--- src/rtl/alu_pkg.sv ---
// rtl/alu_pkg.sv - shared ALU types and constants
package alu_pkg;

    localparam int ALU_WIDTH = 8;

    typedef enum logic [1:0] {
        ALU_ADDSUB = 2'b00,
        ALU_SHIFT  = 2'b01,
        ALU_AND    = 2'b10,
        ALU_OR     = 2'b11
    } aluOp_t;

    typedef struct packed {
        logic n;
        logic nz;
        logic c;
    } aluFlags_t;

    localparam logic DIR_ADD   = 1'b0;
    localparam logic DIR_LEFT  = 1'b0;
    localparam logic DIR_SUB   = 1'b1;
    localparam logic DIR_RIGHT = 1'b1;

endpackage

--- src/rtl/alu_core.sv ---
// rtl/alu_core.sv - combinational ALU datapath: result and carry
module alu_core
    import alu_pkg::*;
#(
    parameter int WIDTH = ALU_WIDTH
) (
    input  logic [WIDTH-1:0] i_operandA,
    input  logic [WIDTH-1:0] i_operandB,
    input  aluOp_t           i_op,
    input  logic             i_dir,
    output logic [WIDTH-1:0] o_result,
    output logic             o_carry
);

    logic [WIDTH-1:0] bOperand;
    logic [WIDTH:0]   sum;

    // Subtract as A + ~B + 1 so the carry-out doubles as a no-borrow flag
    assign bOperand = i_dir ? ~i_operandB : i_operandB;
    assign sum      = {1'b0, i_operandA} + {1'b0, bOperand} + {{WIDTH{1'b0}}, i_dir};

    always_comb begin
        o_result = '0;
        o_carry  = 1'b0;
        case (i_op)
            ALU_ADDSUB: begin
                o_result = sum[WIDTH-1:0];
                o_carry  = sum[WIDTH];
            end
            ALU_SHIFT: begin
                if (i_dir == DIR_RIGHT) begin
                    o_result = {1'b0, i_operandA[WIDTH-1:1]};
                    o_carry  = i_operandA[0];
                end else begin
                    o_result = {i_operandA[WIDTH-2:0], 1'b0};
                    o_carry  = i_operandA[WIDTH-1];
                end
            end
            ALU_AND: o_result = i_operandA & i_operandB;
            ALU_OR:  o_result = i_operandA | i_operandB;
            default: begin
                o_result = '0;
                o_carry  = 1'b0;
            end
        endcase
    end

endmodule

--- src/rtl/alu_unit.sv ---
// rtl/alu_unit.sv - registered ALU stage with flag outputs and gated bus driver
module alu_unit
    import alu_pkg::*;
#(
    parameter int WIDTH = ALU_WIDTH
) (
    input  logic             i_clk,
    input  logic             i_nReset,
    input  logic [WIDTH-1:0] i_operandA,
    input  logic [WIDTH-1:0] i_operandB,
    input  logic [1:0]       i_ctrlAluOp,
    input  logic             i_ctrlAluSubShiftDir,
    input  logic             i_ctrlAluWr,
    input  logic             i_ctrlAluNOE,
    output logic [WIDTH-1:0] o_busData,
    output logic             o_busEn,
    output logic             o_aluFlagN,
    output logic             o_aluFlagNZ,
    output logic             o_aluFlagC
);

    logic [WIDTH-1:0] coreResult;
    logic             coreCarry;
    logic [WIDTH-1:0] rResult;
    aluFlags_t        rFlags;

    alu_core #(.WIDTH(WIDTH)) uCore (
        .i_operandA (i_operandA),
        .i_operandB (i_operandB),
        .i_op       (aluOp_t'(i_ctrlAluOp)),
        .i_dir      (i_ctrlAluSubShiftDir),
        .o_result   (coreResult),
        .o_carry    (coreCarry)
    );

    always_ff @(posedge i_clk or negedge i_nReset) begin
        if (!i_nReset) begin
            rResult <= '0;
            rFlags  <= '0;
        end else if (i_ctrlAluWr) begin
            rResult   <= coreResult;
            rFlags.n  <= coreResult[WIDTH-1];
            rFlags.nz <= |coreResult;
            rFlags.c  <= coreCarry;
        end
    end

    // Bus is driven only from the register, never straight from the operands
    assign o_busEn     = ~i_ctrlAluNOE;
    assign o_busData   = rResult & {WIDTH{~i_ctrlAluNOE}};
    assign o_aluFlagN  = rFlags.n;
    assign o_aluFlagNZ = rFlags.nz;
    assign o_aluFlagC  = rFlags.c;

endmodule

--- config.mk ---
export PLATFORM = asap7
export DESIGN_NAME = alu_unit
export DESIGN_NICKNAME = d
export VERILOG_FILES = /design/src/rtl/alu_pkg.sv /design/src/rtl/alu_core.sv /design/src/rtl/alu_unit.sv
export SDC_FILE = /design/constraint.sdc
export NUM_CORES = 1
export LEC_CHECK = 0
export BUFFER_PORTS_ARGS = -buffer_cell BUFx2_ASAP7_75t_R
export CAP_MARGIN = 20
export CORE_UTILIZATION = 50
export CORNER = BC
export DETAILED_ROUTE_END_ITERATION = 10
export PLACE_DENSITY = 0.77
export SLEW_MARGIN = 15
export SYNTH_ARGS = -nofsm -noshare
export SYNTH_HDL_FRONTEND = slang
export SYNTH_SLANG_ARGS = --single-unit
--- constraint.sdc ---
# times in ps, capacitances in fF
create_clock -name i_clk -period 529 [get_ports i_clk]
set_clock_uncertainty 20 [all_clocks]
set_input_delay 0 -clock i_clk [delete_from_list [all_inputs] [get_ports i_clk]]
set_output_delay 0 -clock i_clk [all_outputs]
set_load 2 [all_outputs]
==> flow_metrics.tcl, run 1 <==
set metrics [dict create \
    status "finished clean" \
    grt_overflow 0 \
    synth_xor_area_frac 0.104 \
    final_cell_area_um2 27.1 \
    die_h_um 8.84 \
    hold_start "i_ctrlAluOp[0]" \
    wl_per_cell_um 1.53 \
    fin_crit_sh 0.508 \
    cts_tree "built" \
    switchingPower_mw 0.0494 \
    setup_viol 0 \
    start_util 0.509 \
    place_hpwl_um 347 \
    place_congestion 0.478 \
    swShare 0.399 \
    dpl-instance-area_um2 26.1 \
    vias 1854 \
    synthFlopType "DFFASRHQNx1" \
    power_density_mw_per_mm2 4570 \
    startpoint_type "primary input" \
    cts_resized 0 \
    drive_gt1_frac 0.455 \
    die_width_um 8.84 \
    clk_pin_slew_worst_paths_ps 12 \
    register_area_um2 3.79 \
    synth_comb_area_leader "compound AO/OA/AOI/OAI gates" \
    yosys-top-cells-area "DFFASRHQNx1 16%, NOR2x1 7.1%, AO21x1 6.7%" \
    cts_buffers 3 \
    slew_headroom 0.763 \
    drtIter0Drc 29 \
    cp_max_fo 25 \
    clock-sinks 10 \
    hold_class "primary input to register" \
    r2r_start "o_aluFlagNZ" \
    viasPerCell 6.51 \
    areaGrowthSynthToFinish_pct 15.8 \
    clockBufferDepth 2 \
    multi_input_area_um2 17.0 \
    dr.pass1.iters 3 \
    hold_viol_final 0 \
    synthDistinctLibCells 39 \
    grt_pass1_vias 1768 \
    peakVddDrop_uv 731 \
    synth_top_area_cell "DFFASRHQNx1" \
    yosysSeqAreaShare 0.162 \
    max_freq_mhz 3720 \
    fp.dieArea_um2 78.1 \
    leakagePower_nw 15.1 \
    worst_pin_slew_ps 75.8 \
    fin_util 0.590 \
    p_clk_frac 0.128 \
    synth_most_common_cell "NOR2x1" \
    async_flop_share 1.00 \
    critPathKind "primary input to register" \
    setup_tns_ps 0 \
    routed_wirelength_um 436 \
    root_buffer "BUFx2" \
    p_int_mw 0.0744 \
    synth.top_cells.by_count "19 x NOR2x1, 18 x AO21x1, 18 x INVx1, 11 x BUFx2, 11 x NAND2x1" \
    synthAdderAreaFrac 0.0480 \
    diodes 0 \
    port_buffers 34 \
    syn_inst 194 \
    pwr-share-comb 0.615 \
    critPathCaptureType "register" \
    synth_compound_area_frac 0.339 \
    ys_ff_latch 10 \
    finalCriticalPeriod_ps 269 \
    core_area_um2 45.9 \
    cp.required_ps 532 \
    num_io_pins 35 \
    h-tree-depth 1 \
    ys_warn_count 1 \
    grt_pass1_wl_um 725 \
    synth_top_area_share 0.162 \
    clk_latency_ps 28 \
    synth_simple_gate_area_frac 0.238 \
    max_cap_viol_count 0 \
    fin_nets 261 \
    final_antenna_net_count 0 \
    rsz0062_at_grt "false" \
    fillCellCount 300 \
    finalMaxSlewViolations 0 \
    grt_usage 0.0703 \
    seqPwrFrac 0.256 \
    syn-cell-area_um2 23.4 \
    cp-startpoint "i_ctrlAluSubShiftDir" \
    rows 25 \
    grt_max_degree 26 \
    arrival_ps 272 \
    syn_avg_cell_area_um2 0.120 \
    drc_errors 0 \
]
==> path summary, 6_finish.rpt <==
kind | to | slack (ps) | depth (start not counted)
setup / recovery | o_aluFlagNZ | 260 | 11
hold / removal | o_aluFlagC | 2 | 4
setup reg to reg | o_aluFlagNZ | 418 | 2
hold reg to reg | rResult[3] | 24 | 1
max in group asynchronous | rResult[6] | 468 | 6
min in group asynchronous | rResult[2] | 9 | 6
==> what timing repair did <==
action                    4_1_cts  5_1_grt
setup buffers                   0        0
hold buffers                   11        0
hold endpoints to repair       18        0
==> power by group through the flow <==
stage | Clock, mW | Combinational [mW] | Sequential, mW
2_1_floorplan | 0 | 0.0642 | 0.0318
3_3_place_gp | 0 | 0.0740 | 0.0321
3_5_place_dp | 0 | 0.0743 | 0.0322
4_1_cts | 0.0161 | 0.0762 | 0.0317
5_1_grt | 0.0167 | 0.0793 | 0.0319
6_report | 0.0159 | 0.0761 | 0.0317
==> layout by cell type, fill, tap and decap left out, types with 8 or more instances in the layout <==
cell          n
BUFx2        48
INVx1        18
XOR2x2        9
NAND2x1      11
OA211x2       9
AND2x2       10
NOR2x1       19
OA21x2        8
AO21x1       18
TIEHIx1      10
DFFASRHQNx1  10
==> layer usage <==
| metal | wire length, um | track usage | vias to the layer above |
|---|---|---|---|
| M2 | 159 | 0.142 | 1013 |
| M4 | 35 | 0.0213 | 18 |
| M3 | 224 | 0.154 | 72 |
| M7 | 0 | 0 | - |
| M6 | 0 | 0 | 0 |
| M1 | - | - | 751 |
| M5 | 16 | 0.0212 | 0 |
==> registers in the layout (all words and copies together), names as in the netlist <==
signal       count
o_aluFlagC       1
o_aluFlagNZ      1
rResult          8
==> worst max-delay path, cell delays in order <==
cell	delay, ps
BUFx2	36
INVx2	33
OAI21x1	12
FAx1	32
XNOR2x2	31
XNOR2x2	21
AOI221x1	14
OR5x1	35
AO21x1	17
AO211x2	18
OA31x2	16
==> stage by stage <==
stage,std cells,total power [mW],setup slack (ps),hold WS [ps]
global route,285,0.128,250,3.04
finish,285,0.124,260,1.87
floorplan,203,0.0961,262,-36.9
detailed placement,271,0.106,235,-15.0
global placement,271,0.106,238,-15.0
CTS,285,0.124,264,1.07
==> layout make-up <==
| class | instances | area share |
|---|---|---|
| Multi-Input combinational cell | 148 | 0.630 |
| Sequential cell | 10 | 0.140 |
| Timing Repair Buffer | 45 | 0.121 |
| Tap cell | 50 | 0.0539 |
| Inverter | 19 | 0.0312 |
| Tie cell | 10 | 0.0162 |
| Clock buffer | 3 | 0.00808 |
==> logic make-up after synthesis <==
kind of cell,Yosys count
AOI/OAI and AO/OA,64
and+or+nand+nor,61
buffers and inverters,35
xor gates and xnor gates,15
DFF,10
adders and majority gates,8
other,1
(Power assumes the default switching activity.)
==> inputs of run 2 (changes only) <==
--- a/config.mk
+++ b/config.mk
@@ -5,12 +5,13 @@
 export SDC_FILE = /design/constraint.sdc
 export NUM_CORES = 1
 export LEC_CHECK = 0
+export ABC_AREA = 1
 export BUFFER_PORTS_ARGS = -buffer_cell BUFx2_ASAP7_75t_R
 export CAP_MARGIN = 20
 export CORE_UTILIZATION = 50
 export CORNER = BC
 export DETAILED_ROUTE_END_ITERATION = 10
-export PLACE_DENSITY = 0.77
+export PLACE_DENSITY = 0.81
 export SLEW_MARGIN = 15
 export SYNTH_ARGS = -nofsm -noshare
 export SYNTH_HDL_FRONTEND = slang
==> constraint.sdc (replaced) <==
# times in ps, capacitances in fF
create_clock -name i_clk -period 230 [get_ports i_clk]
set_clock_uncertainty 20 [all_clocks]
set_input_delay 0 -clock i_clk [delete_from_list [all_inputs] [get_ports i_clk]]
set_output_delay 0 -clock i_clk [all_outputs]
set_load 2 [all_outputs]
==> flow_metrics.tcl, run 2 <==
set metrics [dict create \
    status "finished clean" \
    leakagePower_nw 15.4 \
    rows 23 \
    viasPerCell 5.63 \
    port_buffers 34 \
    routed_wirelength_um 397 \
    syn_avg_cell_area_um2 0.114 \
    die_h_um 8.50 \
    slew_headroom 0.848 \
    cts_tree "built" \
    syn_inst 185 \
    drc_errors 0 \
    max_freq_mhz 5020 \
    core_area_um2 39.9 \
    mostFrequentLayoutCell "BUFx2" \
    root_buffer "BUFx2" \
    place_congestion 0.536 \
    worst_pin_slew_ps 48.6 \
    peakVddDrop_uv 3100 \
    routed-wl-m4_um 40 \
    wl_m3_um 210 \
    grt_usage 0.0746 \
    clk_latency_ps 28 \
    wl_m2_um 136 \
    areaGrowthSynthToFinish_pct 29.0 \
    drive_gt1_frac 0.430 \
    clk_pin_slew_worst_paths_ps 12 \
    fp.dieArea_um2 72.3 \
    fillCellCount 237 \
    diodes 0 \
    arrival_ps 193 \
    ys_ff_latch 10 \
    rsz0062_at_grt "false" \
    yosys-top-cells-area "DFFASRHQNx1 18%, AOI21x1 12%, NOR2x1 8.7%" \
    synth_top_area_cell "DFFASRHQNx1" \
    setup_viol 0 \
    clock-sinks 10 \
    grt_max_degree 11 \
    hold_class "primary input to register" \
    grt_pass1_vias 1728 \
    wl_per_cell_um 1.31 \
    syn-cell-area_um2 21.1 \
    top_register "rResult" \
    synthDistinctLibCells 30 \
    drtIter0Drc 8 \
    vias 1701 \
    multi_input_area_um2 15.6 \
    critPathCaptureType "register" \
    synthFlopType "DFFASRHQNx1" \
    power_density_mw_per_mm2 10700 \
    cts_buffers 3 \
    cp_max_fo 4 \
    finalCriticalPeriod_ps 199 \
    synth_top_area_share 0.179 \
    total_power_mw 0.292 \
    async_flop_share 1.00 \
    setup_tns_ps 0 \
    h-tree-depth 1 \
    finalMaxSlewViolations 0 \
    ys_warn_count 1 \
    fin_crit_sh 0.866 \
    layout_common_cells "63 x BUFx2, 22 x AOI21x1, 21 x INVx1, 21 x NOR2x1, 19 x NAND2x1" \
    grt_pass1_wl_um 695 \
    synth_most_common_cell "AOI21x1" \
    grt_overflow 0 \
    fin_nets 282 \
    place_hpwl_um 336 \
    max_cap_viol_count 0 \
    num_io_pins 35 \
    die_width_um 8.50 \
    clockBufferDepth 2 \
    cp.required_ps 224 \
    dr.pass1.iters 4 \
    synth.top_cells.by_count "22 x AOI21x1, 21 x INVx1, 21 x NOR2x1, 19 x NAND2x1, 18 x AO21x1" \
    startpoint_type "primary input" \
    critPathKind "primary input to register" \
    yosysSeqAreaShare 0.179 \
    start_util 0.529 \
    final_antenna_net_count 0 \
    register_area_um2 3.79 \
    largest_reg_flops 8 \
    hold_viol_final 0 \
]
==> run 2: changes by cell type after synthesis, sizes merged, moves of 4 or more <==
cell	previous run	this run
AO221	6	0
MAJ	7	1
BUF	16	6
OR2	6	1
OA211	9	5
OAI21	3	11
AOI21	2	22
NAND2	11	20
INV	19	24
==> run 2: logic make-up after synthesis <==
family                     after synthesis  share of synthesized area
AOI/OAI and AO/OA                       65                      0.338
and+or+nand+nor                         62                      0.266
buffers and inverters                   30                     0.0821
xor gates and xnor gates                15                      0.116
DFF                                     10                      0.179
adders and majority gates                2                     0.0159
other                                    1                    0.00207
==> run 2: per-stage QoR <==
step / cell area, um2 / utilization / instances / worst slack [ps] / hold WS (ps)
6_report: 27.3 / 0.683 / 302 / 30.8 / 1.62
5_1_grt: 27.3 / 0.683 / 302 / 21.8 / 2.04
4_1_cts: 27.3 / 0.683 / 302 / 31.2 / 1.00
3_5_place_dp: 25.1 / 0.630 / 273 / 11.9 / -15.1
3_3_place_gp: 25.1 / 0.630 / 273 / 13.6 / -15.1
2_1_floorplan: 21.5 / - / 194 / 29.5 / -36.9
==> run 2: worst paths after layout <==
check,slack [ps],startpoint,endpoint,cells after the start
setup / recovery,31,i_operandA[0],o_aluFlagNZ,14
hold / removal,2,i_ctrlAluWr,rResult[2],5
setup reg to reg,110,rResult[5],rResult[5],3
hold reg to reg,24,rResult[7],rResult[7],1
max in group asynchronous,170,i_nReset,rResult[7],6
min in group asynchronous,7,i_nReset,rResult[2],6
==> run 2: critical path: stages <==
cell	delay, ps
BUFx2	11
BUFx2	16
NAND2x1	20
NAND2x2	11
FAx1	35
NAND2x1	17
OAI21x1	14
NAND2x1	12
AOI21x1	8
NAND2x1	11
NOR2x1	9
NAND2x1	10
NOR2x1	9
AOI21x1	9
==> run 2: timing repair <==
item | 4_1_cts | 5_1_grt
setup buffers | 0 | 0
hold buffers | 26 | 0
gates resized for setup | 0 | 0
endpoints found under the hold margin | 20 | 0
==> run 2: layer usage <==
metal,global-route usage,vias up,part of all wire
M1,-,732,-
M2,0.148,873,0.34
M3,0.170,79,0.53
M4,0.0232,17,0.10
M5,0.0163,0,0.023
M6,0,0,0
M7,0,-,0
==> run 2: report_power, final <==
part | total, mW | switching, mW | internal [mW]
combinational | 0.183 | 0.0951 | 0.0877
sequential | 0.0722 | 0.00658 | 0.0656
clock | 0.0374 | 0.0199 | 0.0175
==> run 2: layout make-up <==
type,instances,share of cell area
tie,10,0.0161
inverter,24,0.0401
tap,46,0.0492
timing repair buffer,65,0.177
clock buffer,3,0.00803
multi-input combinational,144,0.571
sequential,10,0.139
==> inputs of run 3 (changes only) <==
--- a/config.mk
+++ b/config.mk
@@ -11,7 +11,7 @@
 export CORE_UTILIZATION = 50
 export CORNER = BC
 export DETAILED_ROUTE_END_ITERATION = 10
-export PLACE_DENSITY = 0.81
+export PLACE_DENSITY = 0.78
 export SLEW_MARGIN = 15
 export SYNTH_ARGS = -nofsm -noshare
 export SYNTH_HDL_FRONTEND = slang
==> constraint.sdc (replaced) <==
# times in ps, capacitances in fF
create_clock -name i_clk -period 249 [get_ports i_clk]
set_clock_uncertainty 20 [all_clocks]
set_input_delay 0 -clock i_clk [delete_from_list [all_inputs] [get_ports i_clk]]
set_output_delay 0 -clock i_clk [all_outputs]
set_load 2 [all_outputs]
==> flow_metrics.tcl, run 3 (synthesis results as in run 2) <==
set metrics [dict create \
    die_width_um 8.50 \
    max_cap_viol_count 0 \
    arrival_ps 197 \
    largest_reg_flops 8 \
    vias 1761 \
    cts_buffers 3 \
    root_buffer "BUFx2" \
    port_buffers 34 \
    drive_gt1_frac 0.441 \
    viasPerCell 5.74 \
    critPathCaptureType "register" \
    rows 23 \
    fp.dieArea_um2 72.3 \
    routed_wirelength_um 407 \
    grt_overflow 0 \
    total_power_mw 0.291 \
    worst_pin_slew_ps 50.7 \
    peakVddDrop_uv 3000 \
    cts_tree "built" \
    setup_viol 0 \
    top_register "rResult" \
    max_freq_mhz 4930 \
    setup_ws_ps 46.2 \
    hold_viol_final 0 \
    grt_pass1_vias 1768 \
    place_ws_ps 24.4 \
    start_util 0.529 \
    leakagePower_nw 15.8 \
    clock-sinks 10 \
    fin_crit_sh 0.814 \
    finalMaxSlewViolations 0 \
    hold_buffers 33 \
    grt_usage 0.0761 \
    h-tree-depth 1 \
    clk_latency_ps 28 \
    startpoint_type "primary input" \
    clk_pin_slew_worst_paths_ps 14 \
    grt_pass1_wl_um 698 \
    postCtsSetupRepairBufs 0 \
    drtIter0Drc 1 \
    core_area_um2 39.9 \
    grt_max_degree 14 \
    cp.required_ps 244 \
    drc_errors 0 \
    rrSetupSlack_ps 130 \
    slew_headroom 0.841 \
    rsz0062_at_grt "false" \
    cp_max_fo 4 \
    diodes 0 \
    power_density_mw_per_mm2 10500 \
    wl_per_cell_um 1.33 \
    cts_resized 0 \
    final_antenna_net_count 0 \
    critPathKind "primary input to register" \
    layout_common_cells "70 x BUFx2, 22 x AOI21x1, 21 x INVx1, 21 x NOR2x1, 19 x NAND2x1" \
    hold_class "primary input to register" \
    fin_nets 286 \
    place_hpwl_um 326 \
    num_io_pins 35 \
    dr.pass1.iters 2 \
    status "finished clean" \
    die_h_um 8.50 \
    mostFrequentLayoutCell "BUFx2" \
    place_congestion 0.475 \
    clockBufferDepth 2 \
    setup_tns_ps 0 \
    finalCriticalPeriod_ps 203 \
    areaGrowthSynthToFinish_pct 31.3 \
    fillCellCount 259 \
]
## run 3: layout make-up
cell class                 instances  area [um2]  share of cell area
tap                               46        1.34              0.0484
inverter                          24        1.09              0.0394
clock buffer                       4       0.394              0.0142
timing repair buffer              69        5.12               0.185
multi-input combinational        144        15.6               0.561
sequential                        10        3.79               0.137
tie                               10       0.437              0.0158
## run 3: through the flow
stage               hold slack [ps]  cells  utilization  cell area, um2
global placement              -15.2    270        0.625            24.9
finish                         1.32    307        0.695            27.7
global route                   2.57    307        0.695            27.7
CTS                           0.523    307        0.695            27.7
floorplan                     -36.9    194            -            21.5
detailed placement            -15.2    270        0.625            24.9
## run 3: final timing paths
path | startpoint | endpoint | cells after the start
setup / recovery | i_operandA[0] | o_aluFlagNZ | 14
setup reg to reg | rResult[5] | rResult[5] | 3
max in group asynchronous | i_nReset | o_aluFlagC | 6
hold reg to reg | rResult[7] | rResult[7] | 1
min in group asynchronous | i_nReset | rResult[1] | 6
hold / removal | i_operandA[7] | o_aluFlagC | 5
## run 3: metal layers
| layer | global-route usage | wire length [um] | vias up |
|---|---|---|---|
| M6 | 0 | 0 | 0 |
| M1 | - | - | 741 |
| M7 | 0 | 0 | - |
| M5 | 0.0288 | 19 | 0 |
| M3 | 0.180 | 220 | 61 |
| M4 | 0.0191 | 27 | 18 |
| M2 | 0.138 | 139 | 941 |
## run 3: report_power, final
group | switching (mW) | internal [mW]
sequential | 0.00616 | 0.0606
clock | 0.0200 | 0.0340
combinational | 0.0884 | 0.0822
total | 0.115 | 0.177
## run 3: worst max-delay path: stages
cell     delay, ps
BUFx2           11
BUFx2           16
NAND2x1         20
NAND2x2         11
FAx1            22
INVx1           13
NAND3x1         18
AOI21x1         14
AND2x2          19
OAI21x1         12
NOR2x1          12
NAND2x1         10
NOR2x1           9
AOI21x1         10
